## config.mk

```make
export PLATFORM = asap7
export DESIGN_NAME = mem_port_arbiter
export DESIGN_NICKNAME = d
export VERILOG_FILES = /design/src/rtl/mem_port_arbiter.sv
export SDC_FILE = /design/constraint.sdc
export NUM_CORES = 1
export LEC_CHECK = 0
export ABC_AREA = 1
export BUFFER_PORTS_ARGS = -buffer_cell BUFx4_ASAP7_75t_R
export CORE_MARGIN = 1
export CORE_UTILIZATION = 35
export CORNER = BC
export DETAILED_ROUTE_END_ITERATION = 8
export SETUP_SLACK_MARGIN = 5.0
export SYNTH_ARGS = -nofsm -noshare
export SYNTH_HDL_FRONTEND = slang
export SYNTH_SLANG_ARGS = --single-unit
export TNS_END_PERCENT = 1
```

## constraint.sdc

```tcl
# times in ps, capacitances in fF
create_clock -name Clk -period 176 [get_ports Clk]
set_input_delay 8.8 -clock Clk [delete_from_list [all_inputs] [get_ports Clk]]
set_output_delay 8.8 -clock Clk [all_outputs]
set_load 1 [all_outputs]
```

## src/rtl/mem_port_arbiter.sv

```systemverilog
// Two-master arbiter (instruction fetch, data access) onto one single-port
// memory bus. One transfer outstanding at a time; data access wins ties.
// Optional build macro ARB_STARVE_GUARD_EN adds a starvation guard that hands
// a tied request to the fetch side after STARVE_MAX consecutive data grants
// made while a fetch was waiting.
module mem_port_arbiter #(
  parameter int unsigned ADDR_W     = 32,
  parameter int unsigned DATA_W     = 32,
  parameter int unsigned STARVE_MAX = 4
) (
  input  logic                  Clk,
  input  logic                  Reset,
  // instruction fetch port
  input  logic                  IF_Req,
  input  logic [ADDR_W-1:0]     IF_Addr,
  output logic [DATA_W-1:0]     IF_RData,
  output logic                  IF_Done,
  output logic                  IF_Stall,
  // data access port
  input  logic                  DM_Req,
  input  logic                  DM_We,
  input  logic [ADDR_W-1:0]     DM_Addr,
  input  logic [DATA_W-1:0]     DM_WData,
  input  logic [DATA_W/8-1:0]   DM_BE,
  output logic [DATA_W-1:0]     DM_RData,
  output logic                  DM_Done,
  output logic                  DM_Stall,
  // memory bus
  output logic                  Bus_Req,
  output logic                  Bus_We,
  output logic [ADDR_W-1:0]     Bus_Addr,
  output logic [DATA_W-1:0]     Bus_WData,
  output logic [DATA_W/8-1:0]   Bus_BE,
  input  logic [DATA_W-1:0]     Bus_RData,
  input  logic                  Bus_Ready
);

  typedef enum logic [1:0] {
    IDLE     = 2'd0,
    SERVE_IF = 2'd1,
    SERVE_DM = 2'd2
  } state_t;

  state_t state;
  state_t state_n;
  logic   grant_if;
  logic   grant_dm;
  logic   xfer_done;
  logic   if_first;

  // A zero starvation limit would make the guard meaningless.
  if (STARVE_MAX == 0) begin : g_cfg_check
    $error("mem_port_arbiter: STARVE_MAX must be at least 1");
  end

`ifdef ARB_STARVE_GUARD_EN
  localparam int unsigned CNT_W = $clog2(STARVE_MAX + 1);

  logic [CNT_W-1:0] starve_cnt;

  // Fetch takes a tie once data has won STARVE_MAX times in a row over it.
  assign if_first = (starve_cnt == CNT_W'(STARVE_MAX));

  // Count consecutive data grants made while a fetch was waiting.
  always_ff @(posedge Clk) begin
    if (Reset) begin
      starve_cnt <= '0;
    end else if (grant_if) begin
      starve_cnt <= '0;
    end else if (grant_dm) begin
      if (IF_Req) starve_cnt <= starve_cnt + CNT_W'(1);
      else        starve_cnt <= '0;
    end
  end
`else
  assign if_first = 1'b0;
`endif

  // Stalls drop in the Done cycle so the requester can advance immediately.
  assign IF_Stall = IF_Req && !IF_Done;
  assign DM_Stall = DM_Req && !DM_Done;

  // State register.
  always_ff @(posedge Clk) begin
    if (Reset) state <= IDLE;
    else       state <= state_n;
  end

  // Arbitration and transfer-completion decode.
  always_comb begin
    state_n   = state;
    grant_if  = 1'b0;
    grant_dm  = 1'b0;
    xfer_done = 1'b0;
    case (state)
      IDLE: begin
        if (DM_Req && !(IF_Req && if_first)) begin
          grant_dm = 1'b1;
          state_n  = SERVE_DM;
        end else if (IF_Req) begin
          grant_if = 1'b1;
          state_n  = SERVE_IF;
        end
      end
      SERVE_IF, SERVE_DM: begin
        if (Bus_Ready) begin
          xfer_done = 1'b1;
          state_n   = IDLE;
        end
      end
      default: state_n = IDLE;
    endcase
  end

  // Bus request launch, read-data capture and Done pulses.
  always_ff @(posedge Clk) begin
    if (Reset) begin
      Bus_Req   <= 1'b0;
      Bus_We    <= 1'b0;
      Bus_Addr  <= '0;
      Bus_WData <= '0;
      Bus_BE    <= '0;
      IF_RData  <= '0;
      DM_RData  <= '0;
      IF_Done   <= 1'b0;
      DM_Done   <= 1'b0;
    end else begin
      IF_Done <= 1'b0;
      DM_Done <= 1'b0;
      if (grant_dm) begin
        Bus_Req   <= 1'b1;
        Bus_We    <= DM_We;
        Bus_Addr  <= DM_Addr;
        Bus_WData <= DM_WData;
        Bus_BE    <= DM_BE;
      end else if (grant_if) begin
        Bus_Req   <= 1'b1;
        Bus_We    <= 1'b0;
        Bus_Addr  <= IF_Addr;
        Bus_WData <= '0;
        Bus_BE    <= '1;
      end else if (xfer_done) begin
        Bus_Req <= 1'b0;
        if (state == SERVE_IF) begin
          IF_RData <= Bus_RData;
          IF_Done  <= 1'b1;
        end else begin
          DM_Done <= 1'b1;
          if (!Bus_We) DM_RData <= Bus_RData;
        end
      end
    end
  end

endmodule
```

Yosys cells after proc, flatten, opt, wreduce, memory -nomap -nowiden
Cells that the tools add are included.
W data, S select, Z words.

word-level totals
  register bits after elaboration = 138
  input bits = 138
  output and inout bits = 138
  logic and storage cells = 55

cells by class
  eq/ne operators = 4
  mux-type cells = 24
  bitwise logic cells = 5
  reductions and logical operators = 12

operator list
  operator              number
  $mux W32              4
  $mux W1               14
  $mux W4               2
  $mux W2               3
  $not A1 Y1            5
  $reduce_and A5 Y1     1
  $pmux W2 S2           1
  $reduce_and A4 Y1     1
  $reduce_or A4 Y1      1
  $ne A3 B3 Y1 const B  1
  $reduce_bool A3 Y1    1
  $eq A2 B1 Y1 const B  1
  $eq A2 B2 Y1 const B  1
  $logic_and A1 B1 Y1   2
  $logic_not A1 Y1      2
  $logic_not A2 Y1      1
  $ne A2 B2 Y1 const B  1
  $reduce_and A2 Y1     1
  $reduce_bool A2 Y1    1
  $reduce_or A2 Y1      1

Logic depth before layout (Yosys ltp)
Gate-level depths: netlist (run 1).

  word-level depth = 6
  depth in mapped cells = 8

Worst setup path before layout (run 1)
OpenSTA, ideal clock, no wires.

  path type = register to register
  from = register state[0]
  to = register DM_RData[0]
  arrival = 161.4 ps
  slack = 0.0 ps
  cell stages (with the launch flop) = 7
  buffers on the path = 1
  clock period less this slack = 176.0 ps
  path through = DFFHQNx1 > INVx1 > NOR2x1 > NAND2x2 > BUFx2 > OAI21x1 > AOI21x1

between the ends
  cells in the longest elaborated chain, start to end = 4

ends and longest elaborated chain
  what                                                line     source
  from (decl)                                         44       state_t state;
  from (signal assigned)                              86       else state <= state_n;
  $eq A2 B1 Y1 (tied with other cells)                95, 144
  $reduce_or A2 Y1 / $mux W1 (equally long branches)  95       case (state)
  $mux W1 / $not A1 Y1 (equally long branches)        n/a
  $reduce_and A5 Y1 (no source line) *                n/a
  to (signal assigned)                                149      if (!Bus_We) DM_RData <= Bus_RData;
  to (decl)                                           25       output logic [DATA_W-1:0] DM_RData,

Every way passes the cells marked *; elsewhere a longest branch is shown, timed or not.
A chain may end at the register's enable or synchronous reset.

Worst setup path after layout (run 1)
  from = register state[1]
  to = register Bus_WData[21]

between the ends
  cells in the longest elaborated chain, start to end = 3

ends and longest elaborated chain
  what                                                   line  source
  $logic_not A2 Y1 *                                     95
  $mux W1                                                95
  $mux W32 / $reduce_bool A2 Y1 (equally long branches)  n/a
  to (signal assigned)                                   134   Bus_WData <= DM_WData;
  to (decl)                                              32    output logic [DATA_W-1:0] Bus_WData,

Marked as above.

==> impl_summary.log, run 1 <==
INFO  metric overall_routing_resource_usage = 0.0902
INFO  metric ys_seq_area_frac = 0.406
INFO  metric wire_length_reported_by_the_detailed_router = 2680 µm
INFO  metric vdd.ir_drop.worst = 9.27 mV
INFO  metric floorplan.die_area = 354 µm²
INFO  metric worst_setup_hold_path_clk_slew = 14 ps
INFO  metric synth.net_count = 949
INFO  metric crit_slowest_cell = DFFHQNx1_ASAP7_75t_R
INFO  metric n_fill_cell = 1503
INFO  metric avgSynthCellArea = 0.122 µm²
INFO  metric timing.fmax = 5890 MHz
INFO  metric critical-path-max-stage-delay = 41 ps
INFO  metric seq_power_share = 0.381
INFO  metric design.final.nets = 1571
INFO  metric post_layout_nonfiller_instances = 1569
INFO  metric hold_violations = 0
INFO  metric placer_congestion_estimate = 0.544
INFO  metric dpl.cell_count = 1193
INFO  metric route.detailed.drc = 0
INFO  metric first_pass_grt_wire_length = 4160 µm
INFO  metric critical_path_arrival = 226 ps
INFO  metric core = 281 µm²
INFO  metric num_vias = 8757
INFO  metric die_y = 18.8 µm
INFO  metric syn2layout_area_growth = 64.8%
INFO  metric routed_via_density = 5.58
INFO  metric clock_tree_from_tritoncts = built
INFO  metric min-delay-start = Bus_RData[12]
INFO  metric startpoint_type = register
INFO  metric drt-wirelength-per-cell = 1.71 µm
INFO  metric timing.critical_path.cells = BUFx3 > NAND2x2 > NOR2x2 > BUFx6f > AND2x2 > OA21x2
INFO  metric worst-endpoint-required = 232 ps
INFO  metric cts_htree_levels = 4
INFO  metric cts_max_path_buffers = 2
INFO  metric ys_seq_elements = 138
INFO  metric netlist_area = 99.1 µm²
INFO  metric critical-path-top-delay-family = simple AND/OR/NAND/NOR gates
INFO  metric post_synth_inst_count = 811
INFO  metric wirelength_m2 = 1040 µm
INFO  metric p_int = 0.00256 W
INFO  metric cp_max_fo = 27
INFO  metric post-route-period-util = 0.965
INFO  metric route.m4.wl = 242 µm
INFO  metric r2r_end = Bus_WData[21]
INFO  metric cts_made_buffers = 17
INFO  metric slew_viol_final = 0
INFO  metric regToRegSetupSlack = 6 ps
INFO  metric globalRouteOverflowTotal = 0
INFO  metric horiz_die_dim = 18.8 µm
INFO  metric place.detailed.hpwl = 1840 µm
INFO  metric transition_time_at_the_pin_with_the_least_slew_margin = 216 ps
INFO  metric setup_viol = 0
INFO  metric drt_first_pass_iters = 3
INFO  metric clkLatencyLatePin = 61 ps
INFO  metric ant_nets = 0
INFO  metric r2r-start = state[1]
INFO  metric wl_m3 = 1280 µm
INFO  metric min_path_cells = 6
INFO  metric drt_iter0_drc = 77
INFO  metric first_global_vias = 8436
INFO  metric clockRootBuffer = BUFx4_ASAP7_75t_R
INFO  metric grt_setup_unrepaired = yes
INFO  metric hold_path_class = in -> reg
INFO  metric post_route_cells_drive_above_1_share = 0.538
INFO  metric relSlewSlack = 0.326
INFO  metric pwr-share-clk = 0.354
INFO  metric io_buffer_count = 275
INFO  metric hold-path-endpoint = DM_RData[12]
INFO  metric final_period_minus_worst_setup_slack = 170 ps
INFO  metric synth_cell_types = 21
INFO  metric critical_path.endpoint_type = register
INFO  metric max_cap_violations = 0
INFO  metric boundaryPins = 276
INFO  metric comb_power_share = 0.265
INFO  metric total_leakage_power = 101 nW
INFO  metric initial_util = 0.353
INFO  metric outcome = finished, final reports clean
INFO  metric num_rows = 62
INFO  metric r2r_cells = 6
INFO  metric number_of_buffer_and_inverter_stages_on_the_critical_path = 2
INFO  metric clkSinkCount = 138
INFO  metric timing.clock.skew = 3.40 ps
INFO  metric power_density = 21600 nW/µm²
INFO  metric largest_net_degree_at_the_start_of_global_routing = 54
INFO  metric switching_share = 0.274
INFO  metric synth-warning-count = 1
INFO  metric net-switching-power = 0.000966 W
INFO  metric tns = 0 ps
INFO  metric insertedDiodeCount = 0
INFO  metric crit_type = reg -> reg
-- power by group through the flow --
stage | Sequential, W | Combinational [W] | Clock, W
detailed placement | 0.00138 | 0.000736 | 0
global placement | 0.00138 | 0.000735 | 0
CTS | 0.00134 | 0.000861 | 0.00127
finish | 0.00134 | 0.000934 | 0.00125
global route | 0.00135 | 0.000979 | 0.00130
floorplan | 0.00137 | 0.000423 | 0
-- logic make-up (layout without fill, tap and decap cells) --
family	Yosys count	in the layout	synth area share
flip-flops	138	138	0.406
buffers and inverters	257	891	0.134
AND/OR/NAND/NOR	214	214	0.192
AO/OA/AOI/OAI	202	202	0.268
-- worst min-delay path, stage by stage --
cell                 delay [ps]
BUFx2_ASAP7_75t_R            10
BUFx2_ASAP7_75t_R            12
BUFx4_ASAP7_75t_R            17
BUFx2_ASAP7_75t_R            15
OAI21x1_ASAP7_75t_R           9
AOI21x1_ASAP7_75t_R           6
-- metrics by stage --
stage	worst slack (ps)	hold slack (ps)	area [µm²]	power, W	utilization
after floorplan	0.261	8.81	99.1	0.00180	-
after global placement	8.24	30.3	131	0.00212	0.464
after detailed placement	5.50	30.6	131	0.00212	0.464
after CTS	3.94	-32.8	154	0.00347	0.547
after global routing	0.465	0.126	163	0.00363	0.581
final	6.11	2.91	163	0.00353	0.581
-- layer usage --
metal | global-route usage | share of wire
M2 | 0.193 | 0.39
M3 | 0.173 | 0.48
M4 | 0.0428 | 0.090
M5 | 0.0340 | 0.047
M6 | 0 | 0
M7 | 0 | 0
-- placed cells by master (no fill, tap or decap) --
| cell | n |
|---|---|
| BUFx4f_ASAP7_75t_R | 6 |
| OAI21x1_ASAP7_75t_R | 36 |
| BUFx10_ASAP7_75t_R | 17 |
| OA21x2_ASAP7_75t_R | 34 |
| BUFx2_ASAP7_75t_R | 334 |
| NOR2x1_ASAP7_75t_R | 67 |
| AND3x1_ASAP7_75t_R | 3 |
| BUFx24_ASAP7_75t_R | 1 |
| BUFx12f_ASAP7_75t_R | 8 |
| NOR2x2_ASAP7_75t_R | 10 |
| INVx6_ASAP7_75t_R | 1 |
| AND4x1_ASAP7_75t_R | 3 |
| BUFx12_ASAP7_75t_R | 1 |
| DFFHQNx2_ASAP7_75t_R | 1 |
| NAND2x1_ASAP7_75t_R | 84 |
| BUFx3_ASAP7_75t_R | 21 |
| INVx5_ASAP7_75t_R | 3 |
| AND2x2_ASAP7_75t_R | 37 |
| OR4x1_ASAP7_75t_R | 3 |
| BUFx6f_ASAP7_75t_R | 14 |
| AO21x1_ASAP7_75t_R | 1 |
| INVx2_ASAP7_75t_R | 3 |
| INVx3_ASAP7_75t_R | 3 |
| NAND2x2_ASAP7_75t_R | 7 |
| INVx1_ASAP7_75t_R | 202 |
| AOI21x1_ASAP7_75t_R | 70 |
| AOI211x1_ASAP7_75t_R | 61 |
| DFFHQNx1_ASAP7_75t_R | 137 |
| INVx4_ASAP7_75t_R | 1 |
| BUFx4_ASAP7_75t_R | 276 |
-- synth_stat cells, drive strengths merged --
cell    number  share of area
INV        206          0.091
DFFHQN     138           0.41
NAND2       91          0.081
NOR2        77          0.069
AOI21       70          0.082
AOI211      61           0.11
BUF         51          0.042
AND2        37          0.033
OAI21       36          0.042
OA21        34          0.035
AND3         3         0.0026
AND4         3         0.0031
OR4          3         0.0031
AO21         1        0.00088
-- what timing repair did --
item,4_1_cts,5_1_grt
setup buffers,0,10
hold buffers,247,86
setup endpoints to repair,23,87
gates cloned,0,2
pin swaps,0,6
gates resized for setup,2,39
hold endpoints to repair,138,71
-- worst max-delay path by stage --
stage / cells after the start / slack, ps / end / from
CTS: 7 / 4 / IF_RData[17] / state[1]
detailed placement: 6 / 5 / Bus_BE[0] / state[0]
global route: 7 / 0.5 / Bus_Addr[0] / state[1]
global placement: 7 / 8 / IF_RData[17] / state[1]
floorplan: 6 / 0.3 / DM_RData[23] / state[0]
finish: 6 / 6 / Bus_WData[21] / state[1]
-- sequential cells by signal, summed over array words and instances (netlist names) --
| signal | count |
|---|---|
| Bus_Addr | 32 |
| Bus_WData | 32 |
| DM_RData | 32 |
| IF_RData | 32 |
| Bus_BE | 4 |
| state | 2 |
| Bus_Req | 1 |
| Bus_We | 1 |
| DM_Done | 1 |
| IF_Done | 1 |
-- area by class of cell --
| class | count | area [µm²] | area share |
|---|---|---|---|
| repair buffers | 654 | 58.8 | 0.360 |
| multi-input cells | 416 | 46.4 | 0.284 |
| flip-flops and latches | 138 | 40.3 | 0.246 |
| inverters | 206 | 9.10 | 0.0557 |
| clock buffers | 24 | 4.58 | 0.0280 |
| well taps | 124 | 3.62 | 0.0221 |
| clock inverters | 7 | 0.642 | 0.00393 |
No activity file was read; power rests on OpenSTA's default activity.
==> run 2, diff against run 1 <==
--- a/config.mk
+++ b/config.mk
@@ -5,7 +5,6 @@
 export SDC_FILE = /design/constraint.sdc
 export NUM_CORES = 1
 export LEC_CHECK = 0
-export ABC_AREA = 1
 export BUFFER_PORTS_ARGS = -buffer_cell BUFx4_ASAP7_75t_R
 export CORE_MARGIN = 1
 export CORE_UTILIZATION = 35
==> impl_summary.log, run 2 <==
INFO  metric post_route_cells_drive_above_1_share = 0.567 (+0.0288)
INFO  metric design.final.nets = 1481 (-5.7%)
INFO  metric netlist.top_cell.by_area = DFFHQNx1_ASAP7_75t_R
INFO  metric max_cap_violations = 0 (unchanged)
INFO  metric dpl-instance-area = 126 µm² (-3.1%)
INFO  metric num_vias = 9189 (+4.9%)
INFO  metric comb_power_share = 0.251 (-0.014)
INFO  metric synth.area.top_cells = DFFHQNx1_ASAP7_75t_R 42%, AOI211x1_ASAP7_75t_R 12%, INVx1_ASAP7_75t_R 9.6%, OA21x2_ASAP7_75t_R 7.3%, AND4x1_ASAP7_75t_R 6.5%
INFO  metric worst_setup_hold_path_clk_slew = 12 ps (-3 ps)
INFO  metric tns = 0 ps (unchanged)
INFO  metric vdd.ir_drop.worst = 12.9 mV (+40%)
INFO  metric switching_share = 0.261 (-0.0128)
INFO  metric critical-path-max-stage-delay = 42 ps (about the same)
INFO  metric n_fill_cell = 1396 (-7.1%)
INFO  metric crit_slowest_cell = DFFHQNx2_ASAP7_75t_R
INFO  metric synth_cell_types = 22 (+4.8%)
INFO  metric synth-main-ff-cell = DFFHQNx1_ASAP7_75t_R
INFO  metric insertedDiodeCount = 0 (unchanged)
INFO  metric ys_top_cells_by_count = 213 x INVx1_ASAP7_75t_R, 138 x DFFHQNx1_ASAP7_75t_R, 69 x OA21x2_ASAP7_75t_R
INFO  metric worst-endpoint-required = 232 ps (about the same)
INFO  metric setup_viol = 0 (unchanged)
INFO  metric pwr-share-clk = 0.383 (+0.029)
INFO  metric share_of_the_synthesized_area_in_the_top_cell_type = 0.415 (+0.00916)
INFO  metric overall_routing_resource_usage = 0.0972 (+0.00702)
INFO  metric fin_worst_hold_slack = 0.478 ps (-2.43 ps)
INFO  metric final_instance_area = 156 µm² (-4.3%)
INFO  metric net-switching-power = 0.000965 W (-0.20%)
INFO  metric transition_time_at_the_pin_with_the_least_slew_margin = 161 ps (-55.1 ps)
INFO  metric post-route-period-util = 0.950 (-0.0153)
INFO  metric critical_path.endpoint_type = register
INFO  metric route.detailed.drc = 0 (unchanged)
INFO  metric post_layout_nonfiller_instances = 1476 (-5.9%)
INFO  metric first_pass_grt_wire_length = 4350 µm (+4.6%)
INFO  metric place.detailed.hpwl = 1850 µm (+0.78%)
INFO  metric cts_made_buffers = 17 (unchanged)
INFO  metric slew_viol_final = 0 (unchanged)
INFO  metric clock_tree_from_tritoncts = built
INFO  metric startpoint_type = register
INFO  metric core = 273 µm² (-2.9%)
INFO  metric layout.cells.most_common_list = 314 x BUFx2_ASAP7_75t_R, 277 x BUFx4_ASAP7_75t_R, 212 x INVx1_ASAP7_75t_R
INFO  metric floorplan.die_area = 347 µm² (-2.0%)
INFO  metric horiz_die_dim = 18.6 µm (-0.99%)
INFO  metric globalRouteOverflowTotal = 0 (unchanged)
INFO  metric timing.critical_path.cells = BUFx6f > BUFx3 > AND4x1 > AOI211x1 > BUFx2
INFO  metric post_synth_inst_count = 775 (-4.4%)
INFO  metric area_occupied_by_multi_input_gates = 41.5 µm² (-11%)
INFO  metric grt_setup_unrepaired = yes
INFO  metric hold_violations = 0 (unchanged)
INFO  metric drt_first_pass_iters = 3 (unchanged)
INFO  metric ant_nets = 0 (unchanged)
INFO  metric routed_via_density = 6.23 (+12%)
INFO  metric timing.fmax = 5980 MHz (+1.6%)
INFO  metric p_int = 0.00273 W (+6.5%)
INFO  metric power_density = 23600 nW/µm² (+9.4%)
INFO  metric synth.net_count = 913 (-3.8%)
INFO  metric ff_latch_area = 40.3 µm² (about the same)
INFO  metric seq_power_share = 0.366 (-0.015)
INFO  metric netlist_area = 96.9 µm² (-2.2%)
INFO  metric ys_seq_elements = 138 (unchanged)
INFO  metric cts_htree_levels = 4 (unchanged)
INFO  metric placer_congestion_estimate = 0.541 (-0.59%)
INFO  metric final_common_cell = BUFx2_ASAP7_75t_R
INFO  metric drt_iter0_drc = 174 (+130%)
INFO  metric utilization = 0.572 (-0.00852)
INFO  metric largest_net_degree_at_the_start_of_global_routing = 51 (-5.6%)
INFO  metric hold_path_class = in -> reg
INFO  metric cp_max_fo = 32 (+19%)
INFO  metric crit_type = reg -> reg
INFO  metric num_rows = 61 (-1.6%)
INFO  metric ys_seq_area_frac = 0.415 (+0.00916)
INFO  metric wire_length_reported_by_the_detailed_router = 2880 µm (+7.3%)
INFO  metric clkLatencyLatePin = 62 ps (about the same)
INFO  metric clockRootBuffer = BUFx4_ASAP7_75t_R
INFO  metric relSlewSlack = 0.498 (+0.172)
INFO  metric avgSynthCellArea = 0.125 µm² (+2.3%)
INFO  metric critical-path-top-delay-family = buffers and inverters
INFO  metric number_of_buffer_and_inverter_stages_on_the_critical_path = 3 (+1)
INFO  metric synth-async-reset-ratio = 0 (unchanged)
INFO  metric timing.clock.skew = 3.64 ps (+0.239 ps)
INFO  metric first_global_vias = 8716 (+3.3%)
INFO  metric drt-wirelength-per-cell = 1.95 µm (+14%)
INFO  metric outcome = finished, final reports clean
INFO  metric final_period_minus_worst_setup_slack = 167 ps (-2.69 ps)
INFO  metric clkSinkCount = 138 (unchanged)
INFO  metric cts_max_path_buffers = 2 (unchanged)
INFO  metric dpl.cell_count = 1129 (-5.4%)
INFO  metric die_y = 18.6 µm (-0.99%)
INFO  metric critical_path_arrival = 224 ps (-3 ps)
INFO  metric yosys.cell_count.top_type = INVx1_ASAP7_75t_R
INFO  metric total_leakage_power = 94.6 nW (-6.3%)
INFO  metric syn2layout_area_growth = 61.3%
INFO  metric initial_util = 0.355 (+0.00244)
INFO  metric io_buffer_count = 275 (unchanged)
INFO  metric synth-warning-count = 1 (unchanged)
INFO  metric boundaryPins = 276 (unchanged)
run 2: tightest hold or removal path: stages:
cell                  delay (ps)
BUFx2_ASAP7_75t_R             10
BUFx4_ASAP7_75t_R             16
INVx1_ASAP7_75t_R              6
AND4x1_ASAP7_75t_R            13
AOI211x1_ASAP7_75t_R           7
run 2: final timing paths:
check,to,cells after the start,slack (ps),from
max,IF_RData[29],5,9,state[1]
min,IF_RData[26],5,0.5,Bus_RData[26]
max reg2reg,IF_RData[29],5,9,state[1]
min reg2reg,DM_RData[21],1,40,DM_RData[21]
run 2: cells by family after synthesis:
logic type      after synthesis  share of synthesized area
compound gates              199                      0.269
xor+xnor                      1                    0.00165
buf+inv                     289                      0.158
flops                       138                      0.415
simple gates                148                      0.157
run 2: area by class of cell:
class | count | share of cell area
clock inverters | 8 | 0.00774
multi-input cells | 348 | 0.266
clock buffers | 22 | 0.0329
flip-flops and latches | 138 | 0.258
well taps | 122 | 0.0228
inverters | 213 | 0.0597
repair buffers | 625 | 0.354
run 2: through the flow:
step,worst slack [ps],power (W)
final,8.80,0.00369
after global routing,3.94,0.00378
after CTS,7.00,0.00366
after detailed placement,13.1,0.00215
after global placement,13.4,0.00215
after floorplan,9.02,0.00184
run 2: routing by layer:
metal  share of wire  GRT usage  wire length (µm)  up-vias
M5             0.038     0.0253               110        0
M1                 -          -                 -     3723
M6                 0          0                 0        0
M7                 0          0                 0        -
M2              0.39      0.218              1110     4737
M4              0.12     0.0472               333      126
M3              0.46      0.186              1320      603
run 2: timing repair:
item                                    CTS  global route
endpoints found under the setup margin    0            30
setup buffers                             0             2
hold buffers                            233            81
resized for setup                         0             8
hold endpoints to repair                137            64
run 2: power by group through the flow:
stage / logic, W / registers, W / clock network, W
2_1_floorplan: 0.000457 / 0.00138 / 0
3_5_place_dp: 0.000764 / 0.00139 / 0
6_report: 0.000927 / 0.00135 / 0.00141
3_3_place_gp: 0.000765 / 0.00139 / 0
4_1_cts: 0.000884 / 0.00135 / 0.00143
5_1_grt: 0.000967 / 0.00135 / 0.00146
==> run 3, diff against run 2 <==
--- a/config.mk
+++ b/config.mk
@@ -10,8 +10,9 @@
 export CORE_UTILIZATION = 35
 export CORNER = BC
 export DETAILED_ROUTE_END_ITERATION = 8
+export MAX_ROUTING_LAYER = M5
 export SETUP_SLACK_MARGIN = 5.0
 export SYNTH_ARGS = -nofsm -noshare
 export SYNTH_HDL_FRONTEND = slang
 export SYNTH_SLANG_ARGS = --single-unit
-export TNS_END_PERCENT = 1
+export TNS_END_PERCENT = 50
==> constraint.sdc (replaced) <==
# times in ps, capacitances in fF
create_clock -name Clk -period 195 [get_ports Clk]
set_input_delay 9.75 -clock Clk [delete_from_list [all_inputs] [get_ports Clk]]
set_output_delay 9.75 -clock Clk [all_outputs]
set_load 1 [all_outputs]
==> impl_summary.log, run 3 (synthesis gave the netlist of run 2 again) <==
INFO  metric first_global_vias = 8547 (-1.9%)
INFO  metric clkSinkCount = 138 (unchanged)
INFO  metric layout.cells.most_common_list = 276 x BUFx4_ASAP7_75t_R, 276 x BUFx2_ASAP7_75t_R, 212 x INVx1_ASAP7_75t_R
INFO  metric critical-path-max-stage-delay = 43 ps (about the same)
INFO  metric ff_latch_area = 40.3 µm² (unchanged)
INFO  metric startpoint_type = register
INFO  metric wirelength_m2 = 1090 µm (-1.9%)
INFO  metric timing.fmax = 5380 MHz (-10%)
INFO  metric fin_worst_hold_slack = 0.876 ps (+0.398 ps)
INFO  metric final_period_minus_worst_setup_slack = 186 ps (+18.8 ps)
INFO  metric cp_common_cell = BUFx6f_ASAP7_75t_R
INFO  metric core = 273 µm² (unchanged)
INFO  metric clockRootBuffer = BUFx4_ASAP7_75t_R
INFO  metric overall_routing_resource_usage = 0.126 (+0.0291)
INFO  metric post-route-period-util = 0.954 (+0.00368)
INFO  metric slew_viol_final = 0 (unchanged)
INFO  metric boundaryPins = 276 (unchanged)
INFO  metric outcome = finished, final reports clean
INFO  metric die_y = 18.6 µm (unchanged)
INFO  metric crit_slowest_cell = DFFHQNx2_ASAP7_75t_R
INFO  metric cts_made_buffers = 17 (unchanged)
INFO  metric hold_path_class = in -> reg
INFO  metric total_leakage_power = 90.7 nW (-4.1%)
INFO  metric drt_iter0_drc = 171 (-1.7%)
INFO  metric floorplan.die_area = 347 µm² (unchanged)
INFO  metric drt_first_pass_iters = 2 (-1)
INFO  metric wire_length_reported_by_the_detailed_router = 2810 µm (-2.5%)
INFO  metric transition_time_at_the_pin_with_the_least_slew_margin = 210 ps (+49.4 ps)
INFO  metric place.detailed.hpwl = 1830 µm (-1.2%)
INFO  metric io_buffer_count = 275 (unchanged)
INFO  metric area_occupied_by_multi_input_gates = 41.5 µm² (about the same)
INFO  metric worst-endpoint-required = 248 ps (+15 ps)
INFO  metric worst_setup_hold_path_clk_slew = 13 ps (about the same)
INFO  metric timing.clock.skew = 3.29 ps (-0.341 ps)
INFO  metric design.final.nets = 1432 (-3.3%)
INFO  metric initial_util = 0.355 (unchanged)
INFO  metric tns = 0 ps (unchanged)
INFO  metric first_pass_grt_wire_length = 4350 µm (about the same)
INFO  metric regToRegSetupSlack = 9 ps (about the same)
INFO  metric crit_type = reg -> reg
INFO  metric setup_viol = 0 (unchanged)
INFO  metric cts_max_path_buffers = 2 (unchanged)
INFO  metric num_rows = 61 (unchanged)
INFO  metric power_density = 21600 nW/µm² (-8.7%)
INFO  metric wl_m3 = 1260 µm (-4.5%)
INFO  metric syn2layout_area_growth = 57.6%
INFO  metric critical_path_arrival = 239 ps (+15 ps)
INFO  metric grt_setup_unrepaired = no
INFO  metric route.m4.wl = 330 µm (-0.90%)
INFO  metric cts_htree_levels = 4 (unchanged)
INFO  metric ant_nets = 0 (unchanged)
INFO  metric timing.critical_path.cells = BUFx6f > BUFx6f > AND4x1 > AO21x1 > BUFx2 > OA21x2
INFO  metric relSlewSlack = 0.344 (-0.154)
INFO  metric globalRouteOverflowTotal = 0 (unchanged)
INFO  metric critical_path.endpoint_type = register
INFO  metric clkLatencyLatePin = 62 ps (about the same)
INFO  metric routed_via_density = 6.26 (+0.54%)
INFO  metric cts_setup_buffers = 0 (unchanged)
INFO  metric post_route_cells_drive_above_1_share = 0.551 (-0.0163)
INFO  metric cp_max_fo = 40 (+25%)
INFO  metric clock_tree_from_tritoncts = built
INFO  metric max_cap_violations = 0 (unchanged)
INFO  metric placer_congestion_estimate = 0.578 (+6.8%)
INFO  metric largest_net_degree_at_the_start_of_global_routing = 66 (+29%)
INFO  metric horiz_die_dim = 18.6 µm (unchanged)
INFO  metric num_vias = 8944 (-2.7%)
INFO  metric vdd.ir_drop.worst = 13.1 mV (+1.4%)
INFO  metric hold_violations = 0 (unchanged)
INFO  metric insertedDiodeCount = 0 (unchanged)
INFO  metric n_fill_cell = 1397 (+0.072%)
INFO  metric drt-wirelength-per-cell = 1.96 µm (+0.74%)
INFO  metric route.detailed.drc = 0 (unchanged)
==> run 3: cell types whose count changed in the layout (fill, tap and decap cells not counted), sizes merged <==
cell,previous run,this run
BUF,647,598
CKINVDC,2,4
==> run 3: path summary, 6_finish.rpt <==
kind	end	startpoint	depth (start not counted)
min reg2reg	IF_RData[2]	IF_RData[2]	1
min	IF_RData[17]	Bus_RData[17]	5
max reg2reg	Bus_Addr[24]	state[1]	6
max	Bus_Addr[24]	state[1]	6
==> run 3: cell type report <==
class	count	share of cell area
Tap cell	122	0.0233
Clock inverter	10	0.0125
Multi-Input combinational cell	348	0.272
Inverter	213	0.0611
Timing Repair Buffer	576	0.336
Sequential cell	138	0.264
Clock buffer	22	0.0313
==> run 3: routing by layer <==
metal,GRT usage,share of wire
M2,0.223,0.39
M3,0.178,0.45
M4,0.0481,0.12
M5,0.0295,0.044
M6,-,0
M7,-,0
==> run 3: repair_timing <==
item | 4_1_cts | 5_1_grt
hold buffers | 233 | 42
resized for setup | 0 | 3
setup endpoints to repair | 0 | 53
endpoints found under the hold margin | 136 | 49
==> run 3: power breakdown <==
part           total (W)  internal (W)  switching, W
Sequential       0.00122       0.00118     0.0000397
Combinational   0.000821      0.000485      0.000336
Clock            0.00125      0.000737      0.000516
Total            0.00329       0.00240      0.000891
==> run 3: through the flow <==
stage          setup slack, ps  cell area [µm²]   util  total power, W  instances
5_1_grt                   5.54              153  0.559         0.00338       1429
3_5_place_dp              14.2              126  0.461         0.00194       1122
6_report                  9.03              153  0.559         0.00329       1429
4_1_cts                   7.87              150  0.548         0.00329       1387
3_3_place_gp              14.8              126  0.461         0.00194       1122
2_1_floorplan             28.0             96.9      -         0.00166        775
==> run 3: worst max-delay path, delay by kind of cell (launching register included) <==
family / cells / cell delay, ps
DFF: 1 / 43
buffers and inverters: 3 / 59
AOI/OAI and AO/OA: 2 / 26
and+or+nand+nor: 1 / 29
